[config.mk]
export PLATFORM = asap7
export DESIGN_NAME = life_controller
export DESIGN_NICKNAME = d
export VERILOG_FILES = /design/src/rtl/life_pkg.sv /design/src/rtl/arena_port_mux.sv /design/src/rtl/life_controller.sv
export SDC_FILE = /design/constraint.sdc
export NUM_CORES = 1
export LEC_CHECK = 0
export ABC_AREA = 1
export BUFFER_PORTS_ARGS = -buffer_cell BUFx2_ASAP7_75t_R
export CORE_ASPECT_RATIO = 1.2
export CORE_MARGIN = 2
export CORE_UTILIZATION = 55
export CORNER = WC
export CTS_BUF_LIST = BUFx8_ASAP7_75t_R BUFx16f_ASAP7_75t_R
export CTS_CLUSTER_SIZE = 28
export DETAILED_ROUTE_END_ITERATION = 12
export GPL_TIMING_DRIVEN = 1
export PLACE_DENSITY = 0.88
export SYNTH_ARGS = -nofsm -noshare
export SYNTH_HDL_FRONTEND = slang
export SYNTH_SLANG_ARGS = --single-unit
[constraint.sdc]
# times in ps, capacitances in fF
create_clock -name clk -period 1100 [get_ports clk]
set_input_delay 110 -clock clk [delete_from_list [all_inputs] [get_ports clk]]
set_output_delay 110 -clock clk [all_outputs]
set_load 2 [all_outputs]
[src/rtl/life_pkg.sv]
// life_pkg: shared types and constants for the Game of Life controller.
//   state_t  - controller FSM state, 3-bit encoding
//   owner_t  - which requester currently owns the arena row-write port
//   ROW_W    - width of the arena row-select bus
//   owner_of - maps a controller state to the arena port owner
package life_pkg;

  localparam int ROW_W = 8;

  typedef enum logic [2:0] {
    IDLE      = 3'd0,
    SEED_REQ  = 3'd1,
    SEED_WAIT = 3'd2,
    STEP_REQ  = 3'd3,
    STEP_WAIT = 3'd4,
    RUN_WAIT  = 3'd5
  } state_t;

  typedef enum logic [1:0] {
    OWN_NONE   = 2'd0,
    OWN_SEEDER = 2'd1,
    OWN_ENGINE = 2'd2
  } owner_t;

  // The seeder owns the arena for the whole seeding phase, the engine for
  // the whole stepping phase; nobody owns it otherwise.
  function automatic owner_t owner_of(input state_t s);
    case (s)
      SEED_REQ, SEED_WAIT: owner_of = OWN_SEEDER;
      STEP_REQ, STEP_WAIT: owner_of = OWN_ENGINE;
      default:             owner_of = OWN_NONE;
    endcase
  endfunction

endpackage

[src/rtl/arena_port_mux.sv]
// arena_port_mux: combinational 2-requester mux for the single arena
// row-write port.
// Ports:
//   owner_i                  - current owner (OWN_NONE/OWN_SEEDER/OWN_ENGINE)
//   seeder_row_i/cols_i/write_i - seeder request
//   engine_row_i/cols_i/write_i - engine request
//   row_o/cols_o/write_o     - arena port; all zero when nobody owns it
module arena_port_mux
  import life_pkg::*;
#(
  parameter int COL_W = 10
) (
  input  owner_t             owner_i,
  input  logic [ROW_W-1:0]   seeder_row_i,
  input  logic [COL_W-1:0]   seeder_cols_i,
  input  logic               seeder_write_i,
  input  logic [ROW_W-1:0]   engine_row_i,
  input  logic [COL_W-1:0]   engine_cols_i,
  input  logic               engine_write_i,
  output logic [ROW_W-1:0]   row_o,
  output logic [COL_W-1:0]   cols_o,
  output logic               write_o
);

  // A non-owning requester is fully masked, so its write strobe can never
  // reach the arena.
  always_comb begin
    row_o   = '0;
    cols_o  = '0;
    write_o = 1'b0;
    case (owner_i)
      OWN_SEEDER: begin
        row_o   = seeder_row_i;
        cols_o  = seeder_cols_i;
        write_o = seeder_write_i;
      end
      OWN_ENGINE: begin
        row_o   = engine_row_i;
        cols_o  = engine_cols_i;
        write_o = engine_write_i;
      end
      default: ;
    endcase
  end

endmodule

[src/rtl/life_controller.sv]
// life_controller: top-level sequencer for the Game of Life core.
// Takes user commands (seed/run/pause/step), drives the seeder and the
// generation engine through start/ready handshakes, paces free-run
// generations with an external tick, and owns the arena row-write port.
//
// Handshake: the controller raises *_start for exactly one cycle (the REQ
// state). The slave answers by dropping *_ready one cycle after start and
// raising it again when done; ready is only looked at in the WAIT state.
//
// Ports:
//   clk, reset (async, active-high)
//   cmd_seed/cmd_run/cmd_pause/cmd_step - one-cycle command pulses
//   seed_value - seed word latched when cmd_seed is accepted
//   tick       - free-run pacing strobe
//   seeder_*   - seeder handshake and row-write request
//   engine_*   - engine handshake and row-write request
//   arena_*    - muxed arena row-write port
//   running    - free-run mode active
//   busy       - seeding or stepping in progress
//   generation - generations computed since the last seed
//   tick_overruns - (only with LIFE_CTRL_OVERRUN_CNT_EN) saturating count of
//                   ticks dropped while stepping in free-run
//   state_dbg  - current FSM state, for observation
// Optional build macro: LIFE_CTRL_OVERRUN_CNT_EN
module life_controller
  import life_pkg::*;
#(
  parameter int ARENA_WIDTH = 10,
  parameter int GEN_WIDTH   = 16
) (
  input  logic                   clk,
  input  logic                   reset,
  input  logic                   cmd_seed,
  input  logic                   cmd_run,
  input  logic                   cmd_pause,
  input  logic                   cmd_step,
  input  logic [31:0]            seed_value,
  input  logic                   tick,
  output logic                   seeder_start,
  output logic [31:0]            seeder_seed,
  input  logic                   seeder_ready,
  input  logic [ROW_W-1:0]       seeder_row,
  input  logic [ARENA_WIDTH-1:0] seeder_cols,
  input  logic                   seeder_write,
  output logic                   engine_start,
  input  logic                   engine_ready,
  input  logic [ROW_W-1:0]       engine_row,
  input  logic [ARENA_WIDTH-1:0] engine_cols,
  input  logic                   engine_write,
  output logic [ROW_W-1:0]       arena_row_select,
  output logic [ARENA_WIDTH-1:0] arena_columns_new,
  output logic                   arena_columns_write,
  output logic                   running,
  output logic                   busy,
  output logic [GEN_WIDTH-1:0]   generation,
`ifdef LIFE_CTRL_OVERRUN_CNT_EN
  output logic [7:0]             tick_overruns,
`endif
  output state_t                 state_dbg
);

  state_t               state_q;
  logic                 run_mode_q;
  logic                 pause_pending_q;
  logic [31:0]          seed_q;
  logic [GEN_WIDTH-1:0] gen_q;
  logic                 seeder_start_q;
  logic                 engine_start_q;
  logic                 in_step;
  logic                 pause_eff;

  assign in_step = (state_q == STEP_REQ) || (state_q == STEP_WAIT);

  // A pause arriving in the very cycle the step completes is honoured just
  // like one that arrived earlier in the step.
  assign pause_eff = pause_pending_q | (cmd_pause & run_mode_q);

  always_ff @(posedge clk or posedge reset) begin
    if (reset) begin
      state_q         <= IDLE;
      run_mode_q      <= 1'b0;
      pause_pending_q <= 1'b0;
      seed_q          <= '0;
      gen_q           <= '0;
      seeder_start_q  <= 1'b0;
      engine_start_q  <= 1'b0;
    end else begin
      seeder_start_q <= 1'b0;
      engine_start_q <= 1'b0;

      // While busy, a pause is only remembered when free-run is active.
      if (state_q != IDLE && state_q != RUN_WAIT && cmd_pause && run_mode_q) begin
        pause_pending_q <= 1'b1;
      end

      case (state_q)
        IDLE: begin
          if (cmd_seed) begin
            seed_q         <= seed_value;
            run_mode_q     <= 1'b0;
            seeder_start_q <= 1'b1;
            state_q        <= SEED_REQ;
          end else if (cmd_step) begin
            engine_start_q <= 1'b1;
            state_q        <= STEP_REQ;
          end else if (cmd_run) begin
            run_mode_q <= 1'b1;
            state_q    <= RUN_WAIT;
          end
        end
        RUN_WAIT: begin
          // cmd_step and cmd_run are meaningless here; pause beats tick.
          if (cmd_seed) begin
            seed_q         <= seed_value;
            run_mode_q     <= 1'b0;
            seeder_start_q <= 1'b1;
            state_q        <= SEED_REQ;
          end else if (cmd_pause) begin
            run_mode_q <= 1'b0;
            state_q    <= IDLE;
          end else if (tick) begin
            engine_start_q <= 1'b1;
            state_q        <= STEP_REQ;
          end
        end
        SEED_REQ:  state_q <= SEED_WAIT;
        SEED_WAIT: begin
          if (seeder_ready) begin
            gen_q   <= '0;
            state_q <= IDLE;
          end
        end
        STEP_REQ:  state_q <= STEP_WAIT;
        STEP_WAIT: begin
          if (engine_ready) begin
            gen_q           <= gen_q + {{(GEN_WIDTH-1){1'b0}}, 1'b1};
            pause_pending_q <= 1'b0;
            if (pause_eff) begin
              run_mode_q <= 1'b0;
            end
            state_q <= (run_mode_q && !pause_eff) ? RUN_WAIT : IDLE;
          end
        end
        default: state_q <= IDLE;
      endcase
    end
  end

`ifdef LIFE_CTRL_OVERRUN_CNT_EN
  logic [7:0] overrun_q;
  logic [7:0] overrun_d;

  always_comb begin
    overrun_d = overrun_q;
    if (state_q == SEED_WAIT && seeder_ready) begin
      overrun_d = 8'd0;
    end else if (tick && run_mode_q && in_step && overrun_q != 8'hFF) begin
      overrun_d = overrun_q + 8'd1;
    end
  end

  always_ff @(posedge clk or posedge reset) begin
    if (reset) begin
      overrun_q <= 8'd0;
    end else begin
      overrun_q <= overrun_d;
    end
  end

  assign tick_overruns = overrun_q;
`endif

  arena_port_mux #(
    .COL_W (ARENA_WIDTH)
  ) u_mux (
    .owner_i        (owner_of(state_q)),
    .seeder_row_i   (seeder_row),
    .seeder_cols_i  (seeder_cols),
    .seeder_write_i (seeder_write),
    .engine_row_i   (engine_row),
    .engine_cols_i  (engine_cols),
    .engine_write_i (engine_write),
    .row_o          (arena_row_select),
    .cols_o         (arena_columns_new),
    .write_o        (arena_columns_write)
  );

  assign seeder_start = seeder_start_q;
  assign seeder_seed  = seed_q;
  assign engine_start = engine_start_q;
  assign running      = run_mode_q;
  assign busy         = (state_q == SEED_REQ) || (state_q == SEED_WAIT) || in_step;
  assign generation   = gen_q;
  assign state_dbg    = state_q;

endmodule

[asap7_excerpts/config.mk]
# Some lines of asap7/config.mk
# The design's config.mk overrides what is set with ?=.
export DONT_USE_CELLS          = *x1p*_ASAP7* *xp*_ASAP7*
export DONT_USE_CELLS          += SDF* ICG*
export IO_PLACER_H             ?= M4
export IO_PLACER_V             ?= M5
export MIN_ROUTING_LAYER       ?= M2
export MIN_CLK_ROUTING_LAYER   ?= M4
export MAX_ROUTING_LAYER       ?= M7
[asap7_excerpts/tech.lef]
# Some lines of asap7/lef/asap7_tech_1x_201209.lef
LAYER M2
  TYPE ROUTING ;
  DIRECTION HORIZONTAL ;
  WIDTH 0.018 ;
  PITCH 0.045 0.036 ;
END M2
LAYER M3
  TYPE ROUTING ;
  DIRECTION VERTICAL ;
  PITCH 0.036 ;
  WIDTH 0.018 ;
END M3
LAYER M4
  TYPE ROUTING ;
  DIRECTION HORIZONTAL ;
  PITCH 0.048 ;
  WIDTH 0.024 ;
END M4
LAYER M5
  TYPE ROUTING ;
  DIRECTION VERTICAL ;
  PITCH 0.048 ;
  WIDTH 0.024 ;
END M5
LAYER M6
  TYPE ROUTING ;
  DIRECTION HORIZONTAL ;
  PITCH 0.064 ;
  WIDTH 0.032 ;
END M6
LAYER M7
  TYPE ROUTING ;
  DIRECTION VERTICAL ;
  PITCH 0.064 ;
  WIDTH 0.032 ;
  TYPE ROUTING ;
  DIRECTION VERTICAL ;
END M7
# Some lines of asap7/lef/asap7sc7p5t_28_R_1x_220121a.lef
SITE asap7sc7p5t
  CLASS CORE ;
  SIZE 0.054 BY 0.270 ;
END asap7sc7p5t
[asap7_excerpts/setRC.tcl]
# Some lines of asap7/setRC.tcl
# Resistance in kohm and capacitance in fF, per um of wire. Final timing uses extracted values instead.
set_layer_rc -layer M2 -resistance 4.62311E-02 -capacitance 1.84542E-01
set_layer_rc -layer M3 -resistance 3.63251E-02 -capacitance 1.53955E-01
set_layer_rc -layer M4 -resistance 2.03083E-02 -capacitance 1.89434E-01
set_layer_rc -layer M5 -resistance 1.93005E-02 -capacitance 1.71593E-01
set_layer_rc -layer M6 -resistance 1.18619E-02 -capacitance 1.76146E-01
set_layer_rc -layer M7 -resistance 1.25311E-02 -capacitance 1.47030E-01
set_wire_rc -signal -resistance 3.23151E-02 -capacitance 1.73323E-01
set_wire_rc -clock -resistance 5.13971E-02 -capacitance 1.44549E-01
[asap7_excerpts/cells.lib]
/* An excerpt, not the whole library; the values are those that the flow read. Cells: for some kinds
   of gate, the type with the most instances after synthesis of run 1. Some cells of the worst setup
   path after layout of run 1 are included. Some of that path's arcs have their delay table, with
   only the index points near the path's slews and loads. Where several tables fit an arc's edges,
   the slowest sets its delay; tables that set no delay on this path are left out. The other tables
   are samples, cut to their first index points. Units and nominal conditions, the same in each
   file, are given once. Other cells, attributes and tables are omitted. */
/* asap7/lib/NLDM/asap7sc7p5t_AO_RVT_SS_nldm_211120.lib.gz */
library (asap7sc7p5t_AO_RVT_SS_nldm_211120) {
  delay_model : table_lookup;
  capacitive_load_unit (1,ff);
  leakage_power_unit : "1pW";
  time_unit : "1ps";
  voltage_unit : "1V";
  nom_temperature : 100;
  nom_voltage : 0.63;
  operating_conditions (PVT_0P63V_100C) {
    process : 1;
    temperature : 100;
    voltage : 0.63;
  }
  lu_table_template (delay_template_7x7_x1) {
    variable_1 : input_net_transition;
    variable_2 : total_output_net_capacitance;
  }
  cell (AO22x1_ASAP7_75t_R) {
    area : 0.13122;
    pin (Y) {
      direction : output;
      function : "(A1 * A2) + (B1 * B2)";
      timing () {
        related_pin : "A2";
        timing_sense : positive_unate;
        timing_type : combinational;
        when : "(A1 * !B1 * B2)";
        cell_rise (delay_template_7x7_x1) {
          index_1 ("80, 160, 320");
          index_2 ("0.72, 1.44");
          values ( \
            "52.6778, 58.537", \
            "67.1103, 73.2224", \
            "86.8421, 93.6259" \
          );
        }
      }
    }
    pin (A1) {
      direction : input;
      capacitance : 0.347415;
    }
    pin (A2) {
      direction : input;
      capacitance : 0.380679;
    }
    pin (B1) {
      direction : input;
      capacitance : 0.36981;
    }
    pin (B2) {
      direction : input;
      capacitance : 0.395381;
    }
  }
}
/* asap7/lib/NLDM/asap7sc7p5t_INVBUF_RVT_SS_nldm_220122.lib.gz */
library (asap7sc7p5t_INVBUF_RVT_SS_nldm_211120) {
  lu_table_template (delay_template_7x7_x1) {
    variable_1 : input_net_transition;
    variable_2 : total_output_net_capacitance;
  }
  cell (BUFx2_ASAP7_75t_R) {
    area : 0.0729;
    pin (Y) {
      direction : output;
      function : "A";
      timing () {
        related_pin : "A";
        timing_sense : positive_unate;
        timing_type : combinational;
        cell_rise (delay_template_7x7_x1) {
          index_1 ("10, 20, 40");
          index_2 ("1.44, 2.88, 5.76");
          values ( \
            "26.3042, 31.6256, 41.1868", \
            "29.897, 35.1704, 44.8399", \
            "36.702, 41.9959, 51.6744" \
          );
        }
      }
    }
    pin (A) {
      direction : input;
      capacitance : 0.5065;
    }
  }
  cell (INVx1_ASAP7_75t_R) {
    area : 0.04374;
    leakage_power () {
      value : 707.158;
    }
    pin (Y) {
      direction : output;
      function : "!A";
    }
    pin (A) {
      direction : input;
      capacitance : 0.578766;
    }
  }
  cell (INVx4_ASAP7_75t_R) {
    area : 0.08748;
    pin (Y) {
      direction : output;
      function : "!A";
      timing () {
        related_pin : "A";
        timing_sense : negative_unate;
        timing_type : combinational;
        cell_rise (delay_template_7x7_x1) {
          index_1 ("80, 160, 320");
          index_2 ("5.76, 11.52");
          values ( \
            "34.9555, 49.2317", \
            "46.2314, 66.203", \
            "61.0605, 88.4635" \
          );
        }
      }
    }
    pin (A) {
      direction : input;
      capacitance : 2.17094;
    }
  }
}
/* asap7/lib/NLDM/asap7sc7p5t_OA_RVT_SS_nldm_211120.lib.gz */
library (asap7sc7p5t_OA_RVT_SS_nldm_211120) {
  cell (OAI21x1_ASAP7_75t_R) {
    area : 0.11664;
    leakage_power () {
      value : 1909.21;
    }
    pin (Y) {
      direction : output;
      function : "(!A1 * !A2) + (!B)";
    }
    pin (A1) {
      direction : input;
      capacitance : 1.02824;
    }
    pin (A2) {
      direction : input;
      capacitance : 0.874367;
    }
    pin (B) {
      direction : input;
      capacitance : 1.16756;
    }
  }
}
/* asap7/lib/NLDM/asap7sc7p5t_SEQ_RVT_SS_nldm_220123.lib */
library (asap7sc7p5t_SEQ_RVT_SS_nldm_220123) {
  lu_table_template (delay_template_7x7) {
    variable_1 : input_net_transition;
    variable_2 : total_output_net_capacitance;
  }
  power_lut_template (passive_power_template_7x1) {
    variable_1 : input_transition_time;
  }
  cell (DFFASRHQNx1_ASAP7_75t_R) {
    area : 0.37908;
    leakage_power () {
      value : 4004.39;
    }
    pin (QN) {
      direction : output;
      function : "IQN";
      timing () {
        related_pin : "CLK";
        timing_sense : non_unate;
        timing_type : rising_edge;
        cell_fall (delay_template_7x7) {
          index_1 ("20, 40, 80");
          index_2 ("2.88, 5.76");
          values ( \
            "109.433, 129.978", \
            "116.347, 136.878", \
            "127.4, 147.952" \
          );
        }
      }
    }
    pin (CLK) {
      direction : input;
      capacitance : 0.433982;
      internal_power () {
        when : "(!D * !RESETN * !SETN * !QN)";
        rise_power (passive_power_template_7x1) {
          index_1 ("5, 10");
          values ( \
            "0.212268, 0.210696" \
          );
        }
      }
    }
    pin (D) {
      direction : input;
      capacitance : 0.527811;
    }
    pin (RESETN) {
      direction : input;
      capacitance : 0.704025;
    }
    pin (SETN) {
      direction : input;
      capacitance : 1.02641;
    }
    ff (IQN,IQNN) {
      clear : "!SETN";
      clocked_on : "CLK";
      next_state : "!D";
      preset : "!RESETN";
    }
  }
}
/* asap7/lib/NLDM/asap7sc7p5t_SIMPLE_RVT_SS_nldm_211120.lib.gz */
library (asap7sc7p5t_SIMPLE_RVT_SS_nldm_211120) {
  lu_table_template (delay_template_7x7_x1) {
    variable_1 : input_net_transition;
    variable_2 : total_output_net_capacitance;
  }
  power_lut_template (power_template_7x7_x1) {
    variable_1 : input_transition_time;
    variable_2 : total_output_net_capacitance;
  }
  cell (NAND2x1_ASAP7_75t_R) {
    area : 0.08748;
    leakage_power () {
      value : 1019.9;
    }
    pin (Y) {
      direction : output;
      function : "(!A) + (!B)";
      internal_power () {
        related_pin : "B";
        rise_power (power_template_7x7_x1) {
          index_1 ("5, 10");
          index_2 ("0.72, 1.44");
          values ( \
            "0.154834, 0.159677", \
            "0.148475, 0.154539" \
          );
        }
      }
    }
    pin (A) {
      direction : input;
      capacitance : 0.924899;
    }
    pin (B) {
      direction : input;
      capacitance : 0.924444;
    }
  }
  cell (NAND3x2_ASAP7_75t_R) {
    area : 0.2916;
    pin (Y) {
      direction : output;
      function : "(!A) + (!B) + (!C)";
      timing () {
        related_pin : "A";
        timing_sense : negative_unate;
        timing_type : combinational;
        cell_fall (delay_template_7x7_x1) {
          index_1 ("40, 80, 160");
          index_2 ("5.76, 11.52");
          values ( \
            "30.6452, 43.334", \
            "39.5585, 55.4286", \
            "50.5753, 72.0093" \
          );
        }
      }
    }
    pin (A) {
      direction : input;
      capacitance : 2.46724;
    }
    pin (B) {
      direction : input;
      capacitance : 2.40927;
    }
    pin (C) {
      direction : input;
      capacitance : 2.20627;
    }
  }
  cell (NOR2x1_ASAP7_75t_R) {
    area : 0.08748;
    pin (Y) {
      direction : output;
      function : "(!A * !B)";
      timing () {
        related_pin : "A";
        timing_sense : negative_unate;
        timing_type : combinational;
        cell_fall (delay_template_7x7_x1) {
          index_1 ("80, 160");
          index_2 ("0.72, 1.44");
          values ( \
            "32.5823, 38.8807", \
            "45.3184, 54.0087" \
          );
        }
      }
    }
    pin (A) {
      direction : input;
      capacitance : 0.940205;
    }
    pin (B) {
      direction : input;
      capacitance : 0.955654;
    }
  }
}
; The excerpt's cells in the synthesized netlist of run 1
[synth_cells_by_type]
columns = cell, count, area_um2
row1 = INVx1, 67, 2.931
row2 = NAND2x1, 64, 5.599
row3 = DFFASRHQNx1, 55, 20.849
row4 = OAI21x1, 44, 5.132
row5 = NOR2x1, 31, 2.712
row6 = AO22x1, 19, 2.493
row7 = BUFx2, 7, 0.510
row8 = INVx4, 2, 0.175
row9 = NAND3x2, 1, 0.292
row10 = types not in the excerpt (21), 100, 11.358
row11 = total, 390, 52.051

; Slew, load and delay along the final worst setup path of run 1
; Extracted parasitics: loads include the wires, and delays are computed at the effective capacitance, not at the whole load.
[layout_path_start]
path_type = reg-to-output
launch_clock_arrival_ps = 70.6
[layout_path_arcs]
columns = cell, pins, edges, wire_delay_in_ps, input_transition_ps, output_load_fF, cell_delay_ps, t_out_ps
row1 = DFFASRHQNx1, CLK -> QN, rise -> fall, 0.0, 28.3, 5.01, 127.3, 197.9
row2 = INVx4, A -> Y, fall -> rise, 0.3, 83.5, 6.63, 37.5, 235.7
row3 = NAND3x2, A -> Y, rise -> fall, 0.3, 46.5, 6.97, 34.5, 270.5
row4 = INVx5, A -> Y, fall -> rise, 1.0, 60.1, 24.21, 54.9, 326.4
row5 = NOR2x1, A -> Y, rise -> fall, 3.6, 84.4, 0.61, 32.3, 362.3
row6 = INVx1, A -> Y, fall -> rise, 0.0, 30.0, 9.37, 73.7, 436.0
row7 = AO22x1, A2 -> Y, rise -> rise, 1.0, 143.9, 0.92, 65.8, 502.9
row8 = BUFx2, A -> Y, rise -> rise, 0.1, 25.9, 2.32, 35.0, 538.0
[layout_path_end]
arrival_ps = 538.3
required_time_ps = 990.0
setup_slack_ps = 451.7

==> run_results.csv, run 1 <==
group,metric,value,unit
sta,fin_setup_tns,0,ps
clocking,numClockSinks,55,
global_routing,grt_usage,0.0822,
cells_and_area,stdcell_count,666,
clocking,hold_buffers,0,
sta,fin_hold_ws,69.5,ps
clocking,cts.htree.levels,2,
run,cap_violations,0,
clocking,cts_made_buffers,5,
sta,slew_violations,0,
synth,synth_fa_ha_area_frac,0,
route,drt-initial-drc-count,78,
sta,relSlewSlack,0.218,
synth,synth-simple-area-share,0.241,
setup_path,criticalPathCategory,"reg -> out",
global_routing,grt_pass1_vias,3974,
global_routing,grt_overflow,0,
synth,syn-instance-count,390,
place,dp_hpwl,1080,um
floorplan,ios,153,
synth,synth_seq_cells,55,
route,dr.pass1.iters,3,
setup_path,cp.required,990,ps
synth,syn_area_per_cell,0.133,um2
cells_and_area,drive_gt1_frac,0.385,
global_routing,grt_pass1_wl,2010,um
clocking,clk_pin_slew,30,ps
clocking,cts_max_path_buffers,2,
route,via_count,4059,
clocking,clk_root_buffer_cell,"BUFx8",
cells_and_area,post-route-util,0.747,
floorplan,fp.dieW,12.9,um
pwr,p_sw_frac,0.426,
cells_and_area,antennaDiodeCount,0,
cells_and_area,fin_nets,668,
synth,ys_warn_count,1,
floorplan,dieArea,189,um2
clocking,clock_latency,72,ps
pwr,p_per_area,3810,nW/um2
sta,skew,5.52,ps
floorplan,core_area,90.3,um2
setup_path,arrival,538,ps
pwr,p_total,0.257,mW
route,routed_wirelength,1280,um
sta,period_minus_slack,648,ps
floorplan,row_count,38,
synth,synth_comb_area_leader,"compound AO/OA/AOI/OAI gates",
pwr,netSwitchingPower,0.109,mW
synth,syn_area,52.1,um2
clocking,post_cts_resized,0,
cells_and_area,mostFrequentLayoutCell,"BUFx2",
pwr,clkPwrFrac,0.121,
sta,finalHoldViolations,0,
synth,ys_types,30,
hold_path,hold_path_class,"in -> reg",
setup_path,start_kind,"flip-flop",
place,place_inst,658,
route,ant_nets,0,
sta,tightestPinTransition,250,ps
global_routing,grt_max_degree,40,
route,drc,0,
setup_path,cp-end-kind,"primary output",
pwr,pwr-share-comb,0.570,
pwr,seq_power_share,0.309,
synth,synth_xor_area_frac,0.0154,
synth,ys_seq_area_frac,0.401,
clocking,cts_tree,"built",
cells_and_area,final_cell_mix,"154 x BUFx2, 66 x INVx1, 64 x NAND2x1",
cells_and_area,area_growth,29.5,%
sta,layout_worst_path_cycle_share,0.589,
pwr,intPower,0.147,mW
place,portBuffers,152,
sta,finalSetupViolCount,0,
route,wl_per_cell,1.92,um
clocking,postCtsSetupBuffers,0,
pwr,peakVddDrop,1.55,mV
pwr,p_leak,672,nW
place,place_congestion,0.565,
run_status,status,"complete, no violations",
sta,max_freq,1540,MHz
setup_path,cp_max_fo,19,
synth,synth_compound_area_frac,0.245,
route,via_per_inst,6.09,
floorplan,initial_core_util,0.576,
floorplan,die_h,14.7,um
sta,rsz0062_at_grt,"no",
## registers in the layout, summed over array words and instances, names as in the netlist
name	count
seeder_start	1
running	1
seeder_seed	32
state_dbg	3
engine_start	1
generation	16
pause_pending_q	1
## power by group through the flow
| stage | clock network, mW | logic, mW | registers (mW) |
|---|---|---|---|
| 4_1_cts | 0.0311 | 0.148 | 0.0794 |
| 2_1_floorplan | 0 | 0.115 | 0.0776 |
| 5_1_grt | 0.0326 | 0.155 | 0.0805 |
| 6_report | 0.0310 | 0.146 | 0.0794 |
| 3_5_place_dp | 0 | 0.148 | 0.0803 |
| 3_3_place_gp | 0 | 0.145 | 0.0799 |
## cell families (layout without fill, tap and decap cells)
group / Yosys count / in the layout
xor+xnor: 5 / 5
simple gates: 128 / 128
other cells: 1 / 55
flops: 55 / 55
buf+inv: 88 / 234
compound gates: 113 / 113
## worst max-delay path: stages, from the launching register on
cell and delay, ps:
DFFASRHQNx1 127, INVx4 37, NAND3x2 35, INVx5 55
NOR2x1 32, INVx1 74, AO22x1 66, BUFx2 35
## synthesized netlist by cell type
cell,number,share of area
AO22x1,19,0.048
AOI21x1,6,0.013
BUFx6f,4,0.011
NOR2x1,31,0.052
INVx4,2,0.0034
AND3x4,1,0.0039
OAI21x1,44,0.099
NAND3x2,1,0.0056
OR3x1,1,0.0017
INVx5,1,0.0020
NAND3x1,9,0.028
XOR2x2,4,0.012
OA21x2,35,0.069
NAND2x2,2,0.0056
NOR3x1,1,0.0031
AO21x1,8,0.013
BUFx2,7,0.0098
DFFASRHQNx1,55,0.40
AND3x2,1,0.0020
NOR2x2,3,0.0084
BUFx12f,1,0.0050
NAND2x1,64,0.11
INVx3,2,0.0028
XNOR2x2,1,0.0031
TIEHIx1,1,0.00084
BUFx3,4,0.0067
AND3x1,4,0.0067
AOI22x1,1,0.0028
AND2x2,10,0.017
INVx1,67,0.056
## path summary, 6_finish.rpt
path | startpoint | end | slack [ps] | depth (start not counted)
min in group asynchronous | reset | engine_start | 91 | 2
max in group asynchronous | reset | seeder_seed[11] | 826 | 3
worst max-delay path | state_dbg[2] | arena_columns_new[5] | 452 | 7
worst max register to register | state_dbg[1] | seeder_seed[13] | 475 | 5
worst min-delay path | seed_value[27] | seeder_seed[27] | 69 | 2
worst min register to register | generation[1] | generation[1] | 98 | 1
## routing by layer
layer / up-vias / GRT usage / routed length (um)
M2: 2083 / 0.165 / 399
M7: - / 0 / 0
M5: 0 / 0.0371 / 108
M6: 0 / 0 / 0
M1: 1573 / - / -
M4: 83 / 0.0449 / 191
M3: 320 / 0.158 / 581
## final cells by class
type,instances,area [um2]
clock inverter,2,0.190
inverter,72,3.37
multi-input combinational,246,26.1
tie,55,2.41
fill,493,22.9
timing repair buffer,154,11.2
clock buffer,6,1.05
sequential,55,20.8
tap,76,2.22
## through the flow
step                      cell area [um2]  worst slack [ps]
after floorplan                      54.4               613
after global placement               66.2               489
after detailed placement             66.2               479
after CTS                            67.4               451
after global routing                 67.4               427
final                                67.4               452
No activity file was read; power rests on OpenSTA's default activity.
==> run 2, diff against run 1 <==
--- a/config.mk
+++ b/config.mk
@@ -9,13 +9,13 @@
 export BUFFER_PORTS_ARGS = -buffer_cell BUFx2_ASAP7_75t_R
 export CORE_ASPECT_RATIO = 1.2
 export CORE_MARGIN = 2
-export CORE_UTILIZATION = 55
+export CORE_UTILIZATION = 51
 export CORNER = WC
 export CTS_BUF_LIST = BUFx8_ASAP7_75t_R BUFx16f_ASAP7_75t_R
 export CTS_CLUSTER_SIZE = 28
 export DETAILED_ROUTE_END_ITERATION = 12
 export GPL_TIMING_DRIVEN = 1
-export PLACE_DENSITY = 0.88
+export PLACE_DENSITY = 0.82
 export SYNTH_ARGS = -nofsm -noshare
 export SYNTH_HDL_FRONTEND = slang
 export SYNTH_SLANG_ARGS = --single-unit
==> constraint.sdc (replaced) <==
# times in ps, capacitances in fF
create_clock -name clk -period 660 [get_ports clk]
set_input_delay 66 -clock clk [delete_from_list [all_inputs] [get_ports clk]]
set_output_delay 66 -clock clk [all_outputs]
set_load 2 [all_outputs]
==> run_results.csv, run 2 (synthesized netlist as in run 1, its figures left out) <==
group,metric,value,unit
setup_path,worst_path_max_delay_cell,"DFFASRHQNx1",
hold_path,hold_path_class,"in -> reg",
floorplan,dieArea,199,um2
route,dr.pass1.iters,4,
route,via_per_inst,6.02,
clocking,post_cts_resized,0,
clocking,clk_root_buffer_cell,"BUFx8",
pwr,peakVddDrop,2.53,mV
sta,skew,4.02,ps
clocking,cts.htree.levels,2,
floorplan,initial_core_util,0.528,
sta,rsz0062_at_grt,"no",
route,drc,0,
cells_and_area,fin_nets,669,
cells_and_area,fill_cells,553,
cells_and_area,drive_gt1_frac,0.385,
run,cap_violations,0,
setup_path,start_kind,"flip-flop",
setup_path,criticalPathCategory,"reg -> out",
setup_path,cp_max_fo,19,
pwr,pwr-share-comb,0.581,
global_routing,grt_overflow,0,
sta,relSlewSlack,0.280,
route,drt-initial-drc-count,124,
floorplan,ios,153,
floorplan,core_area,98.6,um2
place,portBuffers,152,
route,m4_length,118,um
sta,max_freq,1670,MHz
pwr,p_per_area,6240,nW/um2
cells_and_area,largest_reg_flops,32,
setup_path,cp.required,594,ps
route,wl_per_cell,1.88,um
floorplan,fp.dieW,13.2,um
global_routing,grt_pass1_wl,1980,um
route,wl_m2,418,um
clocking,clock_latency,70,ps
clocking,numClockSinks,55,
floorplan,row_count,40,
route,wl_m3,596,um
cells_and_area,mostFrequentLayoutCell,"BUFx2",
clocking,postCtsSetupBuffers,0,
setup_path,crit_path_cell_trace,"INVx4 -> NAND3x2 -> INVx5 -> NOR2x1 -> INVx1 -> AO22x1 -> BUFx2",
clocking,cts_tree,"built",
floorplan,die_h,15.1,um
cells_and_area,final_cell_mix,"153 x BUFx2, 66 x INVx1, 64 x NAND2x1",
sta,period_minus_slack,600,ps
pwr,p_sw_frac,0.427,
sta,fin_setup_tns,0,ps
setup_path,arrival,534,ps
global_routing,grt_usage,0.0762,
cells_and_area,antennaDiodeCount,0,
setup_path,critPathMaxStageDelay,127,ps
sta,finalSetupViolCount,0,
run_status,status,"complete, no violations",
cells_and_area,area_growth,29.7,%
pwr,p_leak,672,nW
pwr,netSwitchingPower,0.180,mW
clocking,cts_max_path_buffers,2,
sta,finalHoldViolations,0,
place,dp_hpwl,1060,um
setup_path,cp-end-kind,"primary output",
sta,tightestPinTransition,230,ps
cells_and_area,final-seq-area,20.8,um2
clocking,hold_buffers,0,
setup_path,cp_top_family,"buffers and inverters",
route,routed_wirelength,1260,um
pwr,p_total,0.421,mW
global_routing,grt_pass1_vias,3880,
route,via_count,4033,
place,place_congestion,0.585,
sta,slew_violations,0,
pwr,clkPwrFrac,0.108,
route,ant_nets,0,
cells_and_area,multi_input_area,26.1,um2
setup_path,crit_buf_inv,4,
pwr,seq_power_share,0.311,
place,place_inst,663,
clocking,clk_pin_slew,28,ps
pwr,intPower,0.241,mW
cells_and_area,stdcell_count,670,
clocking,cts_made_buffers,5,
sta,layout_worst_path_cycle_share,0.909,
global_routing,grt_max_degree,51,
run 2: cell types whose count changed in the layout (fill, tap and decap cells not counted):
cell,previous run,this run
INVx5,2,1
BUFx8,6,5
INVx3,2,3
BUFx3,0,1
BUFx6f,0,1
BUFx2,154,153
run 2: final cells by class:
| type | instances | share of cell area |
|---|---|---|
| sequential | 55 | 0.309 |
| tap | 80 | 0.0346 |
| inverter | 72 | 0.0499 |
| tie | 55 | 0.0356 |
| clock inverter | 2 | 0.00238 |
| multi-input combinational | 246 | 0.387 |
| timing repair buffer | 155 | 0.169 |
| clock buffer | 5 | 0.0130 |
run 2: per-stage QoR:
step	util	setup slack, ps	area [um2]	hold WS, ps
floorplan	-	217	54.4	78.8
global placement	0.674	127	66.5	100
detailed placement	0.674	118	66.5	100
CTS	0.685	59.6	67.5	26.1
global route	0.685	34.3	67.5	23.4
finish	0.685	59.9	67.5	27.2
run 2: final timing paths:
check,from,slack [ps],depth (start not counted),endpoint
min,seed_value[31],27,2,seeder_seed[31]
max,state_dbg[2],60,7,arena_row_select[6]
max in group asynchronous,reset,452,3,seeder_seed[14]
min reg2reg,generation[1],99,1,generation[1]
max reg2reg,state_dbg[2],113,8,generation[0]
min in group asynchronous,reset,50,2,seeder_seed[18]
run 2: routing by layer:
layer | track usage | up-vias | share of wire
M1 | - | 1574 | -
M2 | 0.149 | 2070 | 0.33
M3 | 0.156 | 279 | 0.47
M4 | 0.0267 | 110 | 0.094
M5 | 0.0420 | 0 | 0.10
M6 | 0 | 0 | 0
M7 | 0 | - | 0
run 2: power by group through the flow:
stage               combinational, mW  clock, mW  sequential, mW
floorplan                       0.192          0           0.129
global placement                0.244          0           0.132
detailed placement              0.247          0           0.133
CTS                             0.248     0.0464           0.131
global route                    0.258     0.0490           0.133
finish                          0.245     0.0456           0.131
==> run 3, diff against run 2 <==
--- a/config.mk
+++ b/config.mk
@@ -9,13 +9,13 @@
 export BUFFER_PORTS_ARGS = -buffer_cell BUFx2_ASAP7_75t_R
 export CORE_ASPECT_RATIO = 1.2
 export CORE_MARGIN = 2
-export CORE_UTILIZATION = 51
+export CORE_UTILIZATION = 55
 export CORNER = WC
 export CTS_BUF_LIST = BUFx8_ASAP7_75t_R BUFx16f_ASAP7_75t_R
 export CTS_CLUSTER_SIZE = 28
 export DETAILED_ROUTE_END_ITERATION = 12
-export GPL_TIMING_DRIVEN = 1
-export PLACE_DENSITY = 0.82
+export GPL_TIMING_DRIVEN = 0
+export PLACE_DENSITY = 0.88
 export SYNTH_ARGS = -nofsm -noshare
 export SYNTH_HDL_FRONTEND = slang
 export SYNTH_SLANG_ARGS = --single-unit
==> constraint.sdc (replaced) <==
# times in ps, capacitances in fF
create_clock -name clk -period 700 [get_ports clk]
set_input_delay 70 -clock clk [delete_from_list [all_inputs] [get_ports clk]]
set_output_delay 70 -clock clk [all_outputs]
set_load 2 [all_outputs]
==> run_results.csv, run 3 (synthesized netlist as in run 1, its figures left out) <==
group,metric,value,unit
run_status,status,"complete, no violations",
route,wl_per_cell,1.87,um
route,wl_m3,596,um
sta,fin_setup_tns,0,ps
clocking,clock_latency,72,ps
route,drc,0,
floorplan,initial_core_util,0.576,
pwr,p_total,0.420,mW
setup_path,crit_path_cell_trace,"INVx4 -> NAND3x2 -> INVx5 -> NOR2x1 -> INVx1 -> BUFx2 -> AO22x1 -> BUFx2",
place,place_inst,674,
route,dr.pass1.iters,3,
sta,slew_violations,0,
global_routing,grt_usage,0.0799,
global_routing,grt_pass1_wl,1970,um
clocking,cts_max_path_buffers,2,
sta,relSlewSlack,0.637,
cells_and_area,mostFrequentLayoutCell,"BUFx2",
clocking,postCtsSetupBuffers,0,
sta,period_minus_slack,589,ps
route,m4_length,171,um
cells_and_area,final_cell_mix,"159 x BUFx2, 66 x INVx1, 64 x NAND2x1",
clocking,clk_root_buffer_cell,"BUFx8",
place,dp_hpwl,1100,um
sta,max_freq,1700,MHz
setup_path,cp-end-kind,"primary output",
setup_path,arrival,519,ps
cells_and_area,antennaDiodeCount,0,
sta,rsz0062_at_grt,"no",
route,drt-initial-drc-count,110,
floorplan,fp.dieW,12.9,um
place,dp_slack,196,ps
cells_and_area,fin_nets,684,
clocking,post_cts_resized,0,
cells_and_area,fill_cells,476,
sta,final.setup.worst_slack,111,ps
floorplan,row_count,38,
cells_and_area,stdcell_count,682,
route,wl_m2,414,um
setup_path,start_kind,"flip-flop",
global_routing,grt_overflow,0,
route,routed_wirelength,1280,um
clocking,numClockSinks,55,
setup_path,cp_common_cell,"BUFx2",
floorplan,die_h,14.7,um
setup_path,critPathMaxStageDelay,130,ps
hold_path,hold_path_class,"in -> async",
clocking,clk_pin_slew,31,ps
clocking,cts.htree.levels,2,
cells_and_area,area_growth,33.8,%
setup_path,cp.required,630,ps
sta,tightestPinTransition,116,ps
setup_path,cp_max_fo,10,
sta,layout_worst_path_cycle_share,0.842,
pwr,p_leak,716,nW
route,ant_nets,0,
floorplan,core_area,90.3,um2
run,cap_violations,0,
cells_and_area,largest_reg_flops,32,
clocking,cts_tree,"built",
cells_and_area,multi_input_area,26.1,um2
clocking,hold_buffers,0,
floorplan,ios,153,
cells_and_area,drive_gt1_frac,0.399,
pwr,p_per_area,6020,nW/um2
clocking,cts_made_buffers,5,
global_routing,grt_max_degree,21,
place,place_congestion,0.549,
floorplan,dieArea,189,um2
sta,finalHoldViolations,0,
place,portBuffers,152,
pwr,peakVddDrop,2.38,mV
setup_path,criticalPathCategory,"reg -> out",
global_routing,grt_pass1_vias,3924,
route,via_count,4140,
sta,finalSetupViolCount,0,
route,via_per_inst,6.07,
sta,fin_hold_ws,13.9,ps
setup_path,worst_path_max_delay_cell,"DFFASRHQNx1",
sta,skew,4.58,ps
cells_and_area,final-seq-area,20.8,um2
[run 3: final cells by class]
| type | count | share of cell area |
|---|---|---|
| plain buffers | 16 | 0.0245 |
| clock buffers | 5 | 0.0126 |
| clock inverters | 3 | 0.00795 |
| inverters | 72 | 0.0486 |
| multi-input cells | 246 | 0.375 |
| flip-flops and latches | 55 | 0.299 |
| well taps | 76 | 0.0318 |
| tie cells | 55 | 0.0345 |
| repair buffers | 154 | 0.166 |
[run 3: where the power goes]
part / switching, mW / total [mW] / internal [mW]
registers: 0.0193 / 0.122 / 0.103
logic: 0.132 / 0.249 / 0.117
clock network: 0.0265 / 0.0484 / 0.0218
total: 0.178 / 0.420 / 0.241
[run 3: layer usage]
layer,share of wire,vias to the layer above,GRT usage
M1,-,1605,-
M5,0.072,0,0.0332
M3,0.47,290,0.160
M2,0.32,2168,0.155
M6,0,0,0
M4,0.13,77,0.0443
M7,0,-,0
[run 3: worst max-delay path, delay by kind of cell, from the launching register on]
family | cells | cell delay (ps)
DFF | 1 | 130
and+or+nand+nor | 2 | 60
AOI/OAI and AO/OA | 1 | 42
buffers and inverters | 5 | 208
[run 3: through the flow]
step | utilization | instance area [um2]
floorplan | - | 54.4
global placement | 0.750 | 67.7
detailed placement | 0.756 | 68.2
CTS | 0.771 | 69.7
global route | 0.771 | 69.7
finish | 0.771 | 69.7
[run 3: final timing paths]
kind	slack (ps)	end	startpoint	cells after the start
max	111	arena_row_select[4]	state_dbg[2]	8
min	14	seeder_seed[1]	reset	2
max reg2reg	232	generation[5]	state_dbg[0]	8
min reg2reg	98	generation[1]	generation[1]	1
max in group asynchronous	549	generation[2]	reset	4
min in group clk	29	seeder_seed[15]	seed_value[15]	2
